**config.mk**
```make
export PLATFORM = ihp-sg13g2
export DESIGN_NAME = gcn_argmax_reader
export DESIGN_NICKNAME = d
export VERILOG_FILES = /design/src/rtl/gcn_argmax_reader.sv
export SDC_FILE = /design/constraint.sdc
export NUM_CORES = 1
export LEC_CHECK = 0
export ABC_AREA = 1
export BUFFER_PORTS_ARGS = -buffer_cell sg13g2_buf_2
export CAP_MARGIN = 20
export CORE_MARGIN = 17
export CORE_UTILIZATION = 57
export DETAILED_ROUTE_END_ITERATION = 10
export PLACE_DENSITY = 0.9
export RECOVER_POWER = 100
export SLEW_MARGIN = 25
export SYNTH_ARGS = -nofsm -noshare
export SYNTH_HDL_FRONTEND = slang
export SYNTH_SLANG_ARGS = --single-unit
export TNS_END_PERCENT = 100
```
**constraint.sdc**
```tcl
create_clock -name clk -period 1.5 [get_ports clk]
set_clock_uncertainty 0.2 [all_clocks]
set_input_delay 0.225 -clock clk [delete_from_list [all_inputs] [get_ports clk]]
set_output_delay 0.225 -clock clk [all_outputs]
set_load 0.05 [all_outputs]
```
**src/rtl/gcn_argmax_reader.sv**
```systemverilog
// Final GCN stage: row-wise argmax over the combination scratch pad.
// Ports: clk/reset, start, scratch-pad read (read_en/row/col/data),
// result stream (out_valid/ready/row/class), max_addi_answer, done.
// Optional ARGMAX_SIGNED_EN: compare class scores as signed values.
module gcn_argmax_reader #(
  parameter int FEATURE_ROWS   = 6,
  parameter int WEIGHT_COLS    = 3,
  parameter int DOT_PROD_WIDTH = 16,
  parameter int ROW_WIDTH      = $clog2(FEATURE_ROWS),
  parameter int COL_WIDTH      = $clog2(WEIGHT_COLS)
) (
  input  logic                          clk,
  input  logic                          reset,
  input  logic                          start,
  output logic                          read_en,
  output logic [ROW_WIDTH-1:0]          read_row,
  output logic [COL_WIDTH-1:0]          read_col,
  input  logic [DOT_PROD_WIDTH-1:0]     read_data,
  output logic                          out_valid,
  input  logic                          out_ready,
  output logic [ROW_WIDTH-1:0]          out_row,
  output logic [COL_WIDTH-1:0]          out_class,
  output logic [FEATURE_ROWS*COL_WIDTH-1:0] max_addi_answer,
  output logic                          done
);

  localparam logic [ROW_WIDTH-1:0] LAST_ROW =
    ROW_WIDTH'(FEATURE_ROWS - 1);
  localparam logic [COL_WIDTH-1:0] LAST_COL =
    COL_WIDTH'(WEIGHT_COLS - 1);

  typedef enum logic [2:0] {
    IDLE, REQ, CMP, EMIT, DONE
  } state_t;

  state_t state_q, state_d;
  logic [ROW_WIDTH-1:0]      row_q, row_d;
  logic [COL_WIDTH-1:0]      col_q, col_d;
  logic [DOT_PROD_WIDTH-1:0] max_val_q, max_val_d;
  logic [COL_WIDTH-1:0]      max_idx_q, max_idx_d;

  logic                 read_en_q, read_en_d;
  logic [ROW_WIDTH-1:0] read_row_q, read_row_d;
  logic [COL_WIDTH-1:0] read_col_q, read_col_d;
  logic                 out_valid_q, out_valid_d;
  logic [ROW_WIDTH-1:0] out_row_q, out_row_d;
  logic [COL_WIDTH-1:0] out_class_q, out_class_d;
  logic [FEATURE_ROWS*COL_WIDTH-1:0] ans_q, ans_d;
  logic                 done_q, done_d;

  logic gt;

  // Strict greater-than keeps the lowest column on ties.
`ifdef ARGMAX_SIGNED_EN
  assign gt = $signed(read_data) > $signed(max_val_q);
`else
  assign gt = read_data > max_val_q;
`endif

  always_comb begin
    state_d   = state_q;
    row_d     = row_q;
    col_d     = col_q;
    max_val_d = max_val_q;
    max_idx_d = max_idx_q;
    ans_d     = ans_q;

    unique case (state_q)
      IDLE: begin
        if (start) begin
          state_d = REQ;
          row_d   = '0;
          col_d   = '0;
        end
      end
      REQ: state_d = CMP;
      CMP: begin
        if (col_q == '0 || gt) begin
          max_val_d = read_data;
          max_idx_d = col_q;
        end
        if (col_q == LAST_COL) begin
          state_d = EMIT;
        end else begin
          col_d   = col_q + 1'b1;
          state_d = REQ;
        end
      end
      EMIT: begin
        if (out_ready) begin
          ans_d[row_q*COL_WIDTH +: COL_WIDTH] = max_idx_q;
          if (row_q == LAST_ROW) begin
            state_d = DONE;
          end else begin
            row_d   = row_q + 1'b1;
            col_d   = '0;
            state_d = REQ;
          end
        end
      end
      DONE: state_d = DONE;
      default: state_d = IDLE;
    endcase

    // Outputs are registered from the next state so they
    // line up with state_q in the following cycle.
    read_en_d  = (state_d == REQ);
    read_row_d = read_row_q;
    read_col_d = read_col_q;
    if (state_d == REQ) begin
      read_row_d = row_d;
      read_col_d = col_d;
    end
    out_valid_d = (state_d == EMIT);
    out_row_d   = (state_d == EMIT) ? row_d : '0;
    out_class_d = (state_d == EMIT) ? max_idx_d : '0;
    done_d      = (state_d == DONE);
  end

  always_ff @(posedge clk) begin
    if (reset) begin
      state_q     <= IDLE;
      row_q       <= '0;
      col_q       <= '0;
      max_val_q   <= '0;
      max_idx_q   <= '0;
      read_en_q   <= 1'b0;
      read_row_q  <= '0;
      read_col_q  <= '0;
      out_valid_q <= 1'b0;
      out_row_q   <= '0;
      out_class_q <= '0;
      ans_q       <= '0;
      done_q      <= 1'b0;
    end else begin
      state_q     <= state_d;
      row_q       <= row_d;
      col_q       <= col_d;
      max_val_q   <= max_val_d;
      max_idx_q   <= max_idx_d;
      read_en_q   <= read_en_d;
      read_row_q  <= read_row_d;
      read_col_q  <= read_col_d;
      out_valid_q <= out_valid_d;
      out_row_q   <= out_row_d;
      out_class_q <= out_class_d;
      ans_q       <= ans_d;
      done_q      <= done_d;
    end
  end

  assign read_en         = read_en_q;
  assign read_row        = read_row_q;
  assign read_col        = read_col_q;
  assign out_valid       = out_valid_q;
  assign out_row         = out_row_q;
  assign out_class       = out_class_q;
  assign max_addi_answer = ans_q;
  assign done            = done_q;

endmodule

```
### After elaboration in Yosys (flattened, before gate mapping)

Index checks and enable logic that the tools add are counted.

| word-level totals | value |
|---|---|
| memories | 0 |
| logic and storage cells | 52 |
| ROM bits | 0 |
| bits in writable memories | 0 |
| latch bits | 0 |
| output and inout port bits | 25 |
| register bits | 51 |

| operators by class | value |
|---|---|
| multipliers | 0 |
| add/sub/neg operators | 3 |
| reduce and logical (&&, ||, !) cells | 6 |
| order comparisons | 1 |
| shifts and indexed selects | 2 |
| div/mod/pow operators | 0 |
| multiplexer cells | 17 |
| eq/ne operators | 9 |
| bitwise operators | 1 |

Operator list:

| kind | count |
|---|---|
| negation 4 -> 34 bit | 1 |
| variable shift 2 x 34 -> 12 bit, first input constant | 1 |
| indexed part select 2 x 34 -> 12 bit | 1 |
| 2-to-1 mux 3 bit | 6 |
| greater-than comparator 16 bit | 1 |
| case mux 3 bit (5 select lines) | 1 |
| 2-to-1 mux 2 bit | 7 |
| bitwise mux 12 bit | 1 |
| == test 3 x 2 -> 1 bit, second input constant | 3 |
| == test 3 bit, second input constant | 3 |
| == test 3 x 1 -> 1 bit, second input constant | 2 |
| case mux 2 bit (3 select lines) | 1 |
| case mux 3 bit (2 select lines) | 1 |
| AND reduction 2 bit | 2 |
| adder 3 x 1 -> 3 bit, second input constant | 1 |
| zero test 3 bit | 1 |
| adder 2 x 1 -> 2 bit, second input constant | 1 |
| == test 2 bit, second input constant | 1 |
| zero test 2 bit | 1 |
| OR reduction 2 bit | 1 |
| logical OR 1 bit | 1 |
| inverter 1 bit | 1 |

### Longest topological paths before layout

Gate-level depths: netlist of run 1.

| depth | value |
|---|---|
| word-level depth | 7 |
| depth in mapped cells | 15 |
| depth with buffers taken out | 14 |

### Worst setup path after synthesis of run 1

OpenSTA, ideal clock, no wires.

| timing path | value |
|---|---|
| path kind | flip-flop to flip-flop |
| start | register state_q[2] |
| end | register read_col_q[0] (netlist: read_col[0]) |
| period minus slack after synthesis | 1.482 ns |
| arrival | 1.155 ns |
| slack | 0.018 ns |
| setup time | 0.126 ns |
| stages on the path, launching flop included | 13 |
| required time | 1.174 ns |
| cell sequence | dfrbpq_1 > inv_1 > nand2_1 > nor2_2 > inv_1 > nor2_1 > a21oi_1 > inv_1 > nor2_1 > nor2b_2 > inv_1 > nand2_1 > a21oi_1 |

| between the ends | value |
|---|---|
| longest elaborated chain between the ends | 3 |
| elaborated cells on any way between the ends | 10 |

Ends and longest elaborated chain:

| element | line | RTL |
|---|---|---|
| start, declared | 36 | `state_t state_q, state_d;` |
| start signal, assigned | 136 | `state_q <= state_d;` |
| == test 3 bit (tied with other cells) | 68 | `unique case (state_q)` |
| case mux 3 bit (5 select lines) | 68 |  |
| == test 3 x 1 -> 1 bit | 110 | `if (state_d == REQ) begin` |
| end signal, assigned | 143 | `read_col_q <= read_col_d;` |
| end, declared | 44 | `logic [COL_WIDTH-1:0] read_col_q, read_col_d;` |

Several ways; a longest one is shown, not always the timed one.
A chain may end at the register's enable or synchronous reset.

### Worst setup path in the final report of run 1

| timing path | value |
|---|---|
| start | register max_val_q[4] |
| end | register max_val_q[6] |

| between the ends | value |
|---|---|
| longest elaborated chain between the ends | 3 |

Ends and longest elaborated chain:

| element | line | RTL |
|---|---|---|
| start, declared | 39 | `logic [DOT_PROD_WIDTH-1:0] max_val_q, max_val_d;` |
| start signal, assigned | 139 | `max_val_q <= max_val_d;` |
| greater-than comparator 16 bit | 57 | `assign gt = read_data > max_val_q;` |
| logical OR 1 bit | 78 | `if (col_q == '0 \|\| gt) begin` |
| AND reduction 2 bit (no line) | -- |  |

Every way passes these cells.

==> results.md, run 1 <==
* Synth Flop Type: dfrbpq_1
* Register area at 2460 um2
* Final WL at 9300 um
* Final Hold Viols at 0
* Ant diodes at 0
* Crit path from: max_val_q[4]
* Leak Pwr at 0.163 uW
* Crit path DAT at 1.43 ns
* Multi-input gate area at 2180 um2
* Max incr delay on CP at 0.20 ns
* Worst path top cell family by delay: simple AND/OR/NAND/NOR gates
* DRT Metal2 WL at 5260 um
* Critical path depth at 13
* Port Buf Inserts at 44
* Die area at 16200 um2
* Crit path cell chain: inv_1 -> a22oi_1 -> nand2_1 -> nor2_2 -> buf_1 -> nand2_2 -> nor2_2 -> nor2b_2 -> nand2_2 -> nand2_2 -> buf_8 -> nand2_2 -> nor2b_2
* Tap Count at 0
* CTS tree: done
* Placer congestion estimate at 0.502
* Worst Path Required at 1.41 ns
* Commonest cells post-synth: 52 x nand2_1, 50 x dfrbpq_1, 47 x inv_1
* Worst R2R Setup Slack at -0.02 ns
* Cell Pwr Density at 451 nW/um2
* Antenna violations before repair at 0
* Fin crit period at 1.52 ns
* Setup CP Type: reg2reg
* Min-delay worst type: in2reg
* Layout cell share with drive strength beyond 1 at 0.201
* Placed Area at 5930 um2
* Yosys warns at 1
* Fillcell total at 394
* Grt total ovfl at 0
* Ranking of synthesized cells by area: dfrbpq_1 50%, nand2_1 7.6%, a21oi_1 5.5%, nor2_1 5.3%, inv_1 5.2%
* RSZ-0062 raised after global routing: yes
* CP endpoint kind: flop
* Worst Setup Start Kind: flop
* Largest net degree at the start of global routing at 9
* Violated checks: negative setup slack
* Setup-failing EPs final at 15
* Clk root buf: buf_4
* Max Fclk at 658 MHz
* Wire length on Metal4 at 383 um
* Worst rel slew slack at 0.896
* Syn Std Cell Area at 4940 um2
* Post-synth top area share at 0.496
* Reg-to-reg endpoint: max_val_q[6]
* Vias in the first global route at 2566
* Reg2reg start: max_val_q[4]
* Post-synthesis register bit count at 50
* Row Count at 24
* Design area at 6320 um2
* Worst slew pin tran at 0.260 ns
* Wire per inst at 18.7 um
* Yosys cell types at 26
* Core area at 8400 um2
* Most common cell in the netlist: nand2_1
* Max-fanout violation count at 0
* Clk slew on worst S/H paths at 0.05 ns
* Hold slack at 0.0607 ns
* Initial Utilization at 0.588
* Clock H-tree levels at 3
* Die height at 127 um
* Worst path slowest cell: dfrbpq_1
* Top cell type by total area after synthesis: dfrbpq_1
* Cells after synthesis at 344
* Clk buf depth at 2
* Post-DP HPWL at 7230 um
* Metal3 wire length at 3640 um
* Tcrit/Tclk final at 1.01
* Drt first-iter violations at 155
* PnR worst setup slack at -0.0189 ns
* Bufs and invs on worst path at 3
* Status: finished, violations left
* Sequential element share of the synthesized area at 0.496
* DRC at 0
* I/O pin count at 45
* Vias per inst at 5.19
* End of the critical path: max_val_q[6]
* Worst-Skew Late Latency at 0.23 ns
* Max-slew violation count at 0
* Total GRT Usage at 0.0808
* Final ANT Viol Nets at 0
* Worst-case reg-to-reg path depth at 13
* Worst-path fanout max at 6
* Pre-Repair DR Iteration Count at 4
* Most used cell, CP: nand2_2
* Vias at 2578
* Peak supply drop at 0.00571 V
* Die X at 127 um
* Syn Area/Cell at 14.4 um2
* Max-cap violations at 0
* Area Overhead vs Synth at 27.9%
* First-pass GRT wire length at 14800 um
* Clock buffer count from CTS at 9
* Nets@finish at 513
* Clock Sinks at 50
-- cell usage in the layout, fill, tap and decap left out --
master / Yosys / final
or2_1: 1 / 1
nor2b_1: 6 / 2
nand2_2: 14 / 22
a22oi_1: 7 / 7
xnor2_1: 2 / 2
nor2_1: 36 / 32
nand3_1: 25 / 25
nor3_1: 7 / 3
and2_1: 1 / 1
nor3_2: 0 / 4
a21oi_2: 0 / 2
buf_4: 1 / 12
nand2b_1: 3 / 3
nand3b_1: 3 / 3
nor2b_2: 12 / 16
inv_2: 4 / 6
inv_1: 47 / 51
o21ai_1: 23 / 23
tiehi: 1 / 50
buf_1: 7 / 69
nand2b_2: 1 / 1
dfrbpq_1: 50 / 45
a21oi_1: 30 / 28
nand2_1: 52 / 44
buf_2: 0 / 20
dfrbpq_2: 0 / 5
a221oi_1: 2 / 2
nor2_2: 5 / 9
buf_8: 2 / 3
xor2_1: 2 / 2
dlygate4sd3_1: 0 / 4
-- routing by layer --
| layer | up-vias | part of all wire | GRT usage |
|---|---|---|---|
| Metal4 | 4 | 0.041 | 0.00118 |
| Metal3 | 67 | 0.39 | 0.116 |
| Metal1 | 1388 | - | - |
| Metal5 | - | 0.0014 | 0 |
| Metal2 | 1119 | 0.57 | 0.219 |
-- cell families (layout without fill, tap and decap cells) --
kind of cell | count (synthesis) | after routing | synth area share
AOI/OAI and AO/OA | 62 | 62 | 0.119
xor gates and xnor gates | 4 | 4 | 0.0118
buffers and inverters | 61 | 165 | 0.0805
DFF | 50 | 50 | 0.496
other | 1 | 50 | 0.00147
and+or+nand+nor | 166 | 166 | 0.292
-- worst min path at each step --
stage	start	endpoint	slack, ns	cells after the start
after floorplan	reset	max_idx_q[0]	0.08	1
after CTS	read_data[13]	max_val_q[13]	0.04	4
after global placement	read_col[0]	read_col[0]	0.09	2
after detailed placement	read_col[0]	read_col[0]	0.11	2
final	read_data[9]	max_val_q[9]	0.06	4
after global routing	read_data[9]	max_val_q[9]	0.04	4
-- power breakdown --
part	internal, uW	switching (uW)
registers	1890	25.1
logic	174	240
clock network	233	289
total	2300	554
-- metrics by stage --
stage                util  setup slack (ns)  setup TNS [ns]  power (uW)  cells
global placement    0.706           -0.0502          -0.626        2290    469
finish              0.752           -0.0189          -0.195        2850    497
global route        0.752            -0.134           -3.23        2970    497
CTS                 0.737          -0.00222        -0.00222        2840    491
floorplan               -            0.0184               0        2190    393
detailed placement  0.706            -0.100           -1.19        2310    469
-- repair_timing --
action                     4_1_cts  5_1_grt
pin swaps                        1       14
setup buffers                    3        6
gates resized for setup          2       34
hold buffers                     4        0
hold endpoints to repair         7        0
setup endpoints to repair       15       33
-- registers in the layout, indices dropped and copies added (netlist names) --
name	count
col_q	2
max_addi_answer	12
max_idx_q	2
max_val_q	16
out_class	2
out_row	3
out_valid	1
read_col	2
read_en	1
read_row	3
row_q	3
state_q	3
-- worst min-delay path, cell delays in order --
cell and delay (ns):
buf_2 0.06, inv_1 0.05, nand2_2 0.05, nor2b_2 0.08
-- area by class of cell --
cell class	instances	share of cell area
Multi-Input combinational cell	232	0.345
Tie cell	50	0.0574
Clock inverter	6	0.00517
Inverter	51	0.0457
Clock buffer	9	0.0207
Timing Repair Buffer	99	0.136
Sequential cell	50	0.389
(Power assumes the default switching activity.)
==> inputs of run 2 (changes only) <==
Settings changed: CELL_PAD_IN_SITES_DETAIL_PLACEMENT set to 1, CELL_PAD_IN_SITES_GLOBAL_PLACEMENT set to 1, CORE_UTILIZATION 57 to 44, PLACE_DENSITY 0.9 to 0.89.
==> results.md, run 2 (synthesis results as in run 1) <==
* Worst Setup Start Kind: flop
* Vias at 2625 (+1.8%)
* Violated checks: negative setup slack
* Post-DP HPWL at 8270 um (+14%)
* Die X at 140 um (+10%)
* Placed Area at 5940 um2 (about the same)
* Max Fclk at 656 MHz (-0.34%)
* Vias in the first global route at 2733 (+6.5%)
* Reg2reg start: max_val_q[6]
* Most frequent cells in the layout: 67 x buf_1, 50 x tiehi, 48 x inv_1
* Inst Count DP at 471 (+0.43%)
* Max-cap violations at 0 (unchanged)
* Fillcell total at 827 (+110%)
* Worst slew pin tran at 0.277 ns (+0.0172 ns)
* Max-fanout violation count at 0 (unchanged)
* Drt first-iter violations at 204 (+32%)
* Max incr delay on CP at 0.20 ns (about the same)
* Reg-to-reg endpoint: max_val_q[14]
* Design area at 6340 um2 (+0.29%)
* I/O pin count at 45 (unchanged)
* Peak supply drop at 0.00367 V (-36%)
* Net Sw Frac at 0.203 (+0.00881)
* Wire per inst at 22.1 um (+18%)
* PnR worst setup slack at -0.0240 ns (-0.00511 ns)
* Fin cells at 497 (unchanged)
* Final WL at 11000 um (+18%)
* Grt total ovfl at 0 (unchanged)
* Area Overhead vs Synth at 28.3%
* RSZ-0062 raised after global routing: yes
* Tcrit/Tclk final at 1.02 (+0.00341)
* Clock H-tree levels at 3 (unchanged)
* Hold path cells at 4 (unchanged)
* Max-slew violation count at 0 (unchanged)
* First-pass GRT wire length at 16800 um (+13%)
* Vias per inst at 5.28 (+1.8%)
* Worst-path fanout max at 7 (+1)
* Layout Utilization at 0.588 (-0.164)
* Leak Pwr at 0.244 uW (+49%)
* Worst R2R Setup Slack at -0.02 ns (about the same)
* Comb pwr share at 0.150 (+0.005)
* Crit path DAT at 1.45 ns (+0.02 ns)
* Crit path cell chain: xnor2_1 -> nand3_1 -> buf_1 -> nor2_2 -> nor2b_1 -> nand2_1 -> nand2_2 -> nand2_2 -> nand2_2 -> nand2_2 -> buf_8 -> nand2_2 -> nor2b_2
* Antenna violations before repair at 0 (unchanged)
* NetSw at 585 uW (+5.6%)
* Hold_sp: read_data[0]
* Setup-failing EPs final at 14 (-1)
* Cell Pwr Density at 455 nW/um2 (+0.77%)
* Metal3 wire length at 4180 um (+15%)
* CP endpoint kind: flop
* Pre-Repair DR Iteration Count at 4 (unchanged)
* Max reg flops at 16 (unchanged)
* Core area at 10800 um2 (+28%)
* DRT Metal2 WL at 6400 um (+22%)
* WHS Endpoint: max_val_q[0]
* Most used cell, CP: nand2_2
* Initial Utilization at 0.458 (-0.129)
* Nets@finish at 513 (unchanged)
* Worst Path Required at 1.42 ns (about the same)
* Final Hold Viols at 0 (unchanged)
* Worst-case reg-to-reg path depth at 13 (unchanged)
* Worst-Skew Late Latency at 0.24 ns (about the same)
* Int Power at 2300 uW (about the same)
* Commonest non-fill, non-tap cell in the layout: buf_1
* Placer congestion estimate at 0.481 (-4.2%)
* Register with the most flip-flops: max_val_q
* Clk buf depth at 2 (unchanged)
* Tap Count at 0 (unchanged)
* Worst path slowest cell: dfrbpq_2
* Clk slew on worst S/H paths at 0.05 ns (about the same)
* Clk root buf: buf_4
* Pre-CTS setup slack at -0.104 ns (-0.00396 ns)
* Clock buffer count from CTS at 9 (unchanged)
* Worst rel slew slack at 0.889 (-0.00684)
* Sequential fraction of design power at 0.665 (-0.007)
* Hold slack at 0.0640 ns (+0.00328 ns)
* Row Count at 27 (+13%)
* Port Buf Inserts at 44 (unchanged)
* Die area at 19600 um2 (+21%)
* Layout cell share with drive strength beyond 1 at 0.225 (+0.0241)
* Ant diodes at 0 (unchanged)
* Setup CP Type: reg2reg
* CTS tree: done
* Clock share of power at 0.185 (+0.002)
* DRC at 0 (unchanged)
* Final ANT Viol Nets at 0 (unchanged)
* Clock Sinks at 50 (unchanged)
* Min-delay worst type: in2reg
* Wire length on Metal4 at 418 um (+9.1%)
* Fin crit period at 1.52 ns (+0.00511 ns)
* Status: finished, violations left
* Die height at 140 um (+10%)
* Largest net degree at the start of global routing at 9 (unchanged)
* Total GRT Usage at 0.0759 (-0.00484)
-- run 2: final cells by class --
class,instances,area [um2],area share
clock buffer,9,131,0.0206
clock inverter,6,32.7,0.00515
inverter,51,294,0.0464
multi-input combinational,232,2210,0.348
sequential,50,2460,0.388
tie,50,363,0.0573
timing repair buffer,99,853,0.135
-- run 2: through the flow --
step / power [uW] / setup TNS, ns
after floorplan: 2190 / 0
after global routing: 3000 / -2.95
after detailed placement: 2310 / -1.26
final: 2880 / -0.159
after CTS: 2850 / 0
after global placement: 2290 / -0.770
-- run 2: power by group through the flow --
| stage | clock network [uW] | logic, uW | registers [uW] |
|---|---|---|---|
| after floorplan | 0 | 234 | 1960 |
| after global placement | 0 | 362 | 1930 |
| after detailed placement | 0 | 378 | 1940 |
| after CTS | 548 | 392 | 1910 |
| after global routing | 608 | 481 | 1920 |
| final | 533 | 433 | 1910 |
-- run 2: per-layer routing --
metal,part of all wire,track usage,vias up
Metal5,0,0,-
Metal4,0.038,0.000711,0
Metal3,0.38,0.106,58
Metal2,0.58,0.209,1177
Metal1,-,-,1390
-- run 2: worst max path at each step --
stage | from | end | slack, ns | depth (start not counted)
finish | max_val_q[6] | max_val_q[14] | -0.02 | 13
global route | max_val_q[5] | max_idx_q[0] | -0.15 | 12
CTS | max_val_q[15] | max_val_q[0] | 0.0008 | 14
detailed placement | read_data[14] | max_val_q[0] | -0.10 | 13
global placement | read_data[13] | max_val_q[3] | -0.07 | 14
floorplan | state_q[2] | read_col[0] | 0.02 | 12
-- run 2: worst max-delay path, delay by kind of cell (launching register included) --
kind          cells  cell delay [ns]
simple gates     10             0.69
buf+inv           2             0.22
flops             1             0.20
xor+xnor          1             0.09
-- run 2: what timing repair did --
action                                  4_1_cts  5_1_grt
setup buffers                                 1        7
hold buffers                                  3        0
gates cloned                                  0        0
hold endpoints to repair                      3        0
resized for setup                             5       41
pin swaps                                     2        9
endpoints found under the setup margin       10       34
==> inputs of run 3 (changes only) <==
Settings changed: CORE_MARGIN 17 to 24, CTS_BUF_LIST set to sg13g2_buf_4 sg13g2_buf_8 sg13g2_buf_16, CTS_CLUSTER_SIZE set to 6.
==> results.md, run 3 (synthesis results as in run 1) <==
* Max-cap violations at 0 (unchanged)
* Most frequent cells in the layout: 70 x buf_1, 51 x inv_1, 50 x tiehi
* Cell Pwr Density at 456 nW/um2 (+0.40%)
* Die area at 23700 um2 (+21%)
* Tap Count at 0 (unchanged)
* Max reg flops at 16 (unchanged)
* Port Buf Inserts at 44 (unchanged)
* I/O pin count at 45 (unchanged)
* Vias per inst at 5.24 (-0.88%)
* Initial Utilization at 0.458 (unchanged)
* Crit path from: max_val_q[14]
* Largest net degree at the start of global routing at 9 (unchanged)
* Design area at 6310 um2 (-0.43%)
* Metal3 wire length at 3980 um (-4.8%)
* Status: finished, violations left
* Most used routing layer: Metal2
* Hold_sp: read_data[2]
* Vias in the first global route at 2809 (+2.8%)
* Hold slack at 0.0681 ns (+0.00413 ns)
* Pre-Repair DR Iteration Count at 4 (unchanged)
* Final Hold Viols at 0 (unchanged)
* Layout cell share with drive strength beyond 1 at 0.185 (-0.0401)
* Setup CP Type: reg2reg
* Post-DP HPWL at 8650 um (+4.6%)
* Clock buffer count from CTS at 9 (unchanged)
* Drt first-iter violations at 221 (+8.3%)
* Wire per inst at 22.3 um (+0.62%)
* Max-fanout violation count at 0 (unchanged)
* Total GRT Usage at 0.0660 (-0.00992)
* Row Count at 27 (unchanged)
* Clock Sinks at 50 (unchanged)
* Worst path slowest cell: dfrbpq_2
* Die X at 154 um (+10%)
* Bufs and invs on worst path at 1 (-1)
* Worst rel slew slack at 0.889 (about the same)
* DRC at 0 (unchanged)
* Clk root buf: buf_4
* Metal3 Track Usage GR at 0.0849 (-0.0215)
* DRT Metal2 WL at 7030 um (+9.7%)
* Peak supply drop at 0.00496 V (+35%)
* Antenna violations before repair at 0 (unchanged)
* Commonest non-fill, non-tap cell in the layout: buf_1
* Worst Path Required at 1.41 ns (about the same)
* Tcrit/Tclk final at 1.05 (+0.0291)
* Wire length on Metal4 at 174 um (-58%)
* Crit path DAT at 1.47 ns (+0.02 ns)
* Clk buf depth at 2 (unchanged)
* Max incr delay on CP at 0.20 ns (about the same)
* First-pass GRT wire length at 17800 um (+6.0%)
* Worst Setup Start Kind: flop
* Grt Metal4 use at 0.00172 (+0.00101)
* Register with the most flip-flops: max_val_q
* Max Fclk at 638 MHz (-2.8%)
* CTS tree: done
* Worst path top cell family by delay: simple AND/OR/NAND/NOR gates
* CP endpoint kind: flop
* Crit path cell chain: nand2_1 -> nand3_1 -> nor2_2 -> nand2_2 -> nor3_2 -> nand2_2 -> nand2_2 -> nand2_2 -> buf_2 -> nand3_1 -> nand2_1 -> nor2_1
* Violated checks: negative setup slack
* GR Layer Usage Metal2 at 0.190 (-0.0188)
* Most used cell, CP: nand2_2
* Worst-Skew Late Latency at 0.24 ns (about the same)
* Clock H-tree levels at 3 (unchanged)
* Ant diodes at 0 (unchanged)
* Leak Pwr at 0.245 uW (+0.79%)
* Min-delay worst type: in2reg
* Power, Total at 2880 uW (about the same)
* Clk slew on worst S/H paths at 0.06 ns (about the same)
* Core area at 10800 um2 (unchanged)
* Final ANT Viol Nets at 0 (unchanged)
* Worst-path fanout max at 5 (-2)
* Area Overhead vs Synth at 27.7%
* Die height at 154 um (+10%)
* Placer congestion estimate at 0.490 (+1.8%)
* Vias at 2628 (+0.11%)
* Setup-failing EPs final at 16 (+2)
* PnR worst setup slack at -0.0677 ns (-0.0437 ns)
* Nets@finish at 518 (+0.97%)
* RSZ-0062 raised after global routing: yes
* Reg2reg start: max_val_q[14]
* Fillcell total at 811 (-1.9%)
* Placed Area at 5940 um2 (about the same)
* Fin crit period at 1.57 ns (+0.0437 ns)
* Max-slew violation count at 0 (unchanged)
* Grt total ovfl at 0 (unchanged)
* Worst slew pin tran at 0.278 ns (+0.000895 ns)
* Final WL at 11200 um (+1.6%)
[run 3: cell count changes in the layout (fill, tap and decap cells not counted), sizes merged]
cell,before,now
buf,105,109
dlygate4sd3,3,4
[run 3: layout make-up]
class | instances | area (um2) | area share
Sequential cell | 50 | 2450 | 0.389
Multi-Input combinational cell | 232 | 2150 | 0.340
Timing Repair Buffer | 104 | 894 | 0.142
Tie cell | 50 | 363 | 0.0575
Inverter | 51 | 288 | 0.0457
Clock buffer | 9 | 131 | 0.0207
Clock inverter | 6 | 32.7 | 0.00518
[run 3: worst reg2reg max path, stage by stage (launching register included)]
cell and delay, ns:
dfrbpq_2 0.20, nand2_1 0.05, nand3_1 0.09, nor2_2 0.12, nand2_2 0.11, nor3_2 0.11, nand2_2 0.08, nand2_2 0.05
nand2_2 0.11, buf_2 0.13, nand3_1 0.05, nand2_1 0.05, nor2_1 0.09
[run 3: power by group]
part	internal, uW	switching [uW]
logic	171	251
clock network	234	312
registers	1890	25.0
[run 3: path summary, 6_finish.rpt]
| check | depth (start not counted) | endpoint | slack (ns) |
|---|---|---|---|
| worst max register to register | 12 | max_val_q[8] | -0.07 |
| worst min-delay path | 4 | max_val_q[2] | 0.07 |
| worst min register to register | 2 | read_col[0] | 0.11 |
| worst max-delay path | 12 | max_val_q[8] | -0.07 |
[run 3: per-layer routing]
layer	vias to the layer above	share of wire
Metal5	-	0
Metal4	0	0.016
Metal3	27	0.36
Metal2	1201	0.63
Metal1	1400	-
[run 3: timing repair]
item	in CTS	in global routing
endpoints found under the setup margin	21	38
pin swaps	0	9
endpoints found under the hold margin	9	6
gates resized for setup	11	13
hold buffers	3	1
setup buffers	4	8
[run 3: metrics by stage]
stage | setup slack [ns] | cells | TNS (ns) | util
after floorplan | 0.0184 | 393 | 0 | -
after global placement | -0.0353 | 471 | -0.329 | 0.551
after detailed placement | -0.151 | 471 | -2.54 | 0.551
after CTS | -0.0186 | 493 | -0.108 | 0.578
after global routing | -0.191 | 502 | -2.96 | 0.585
final | -0.0677 | 502 | -0.343 | 0.585
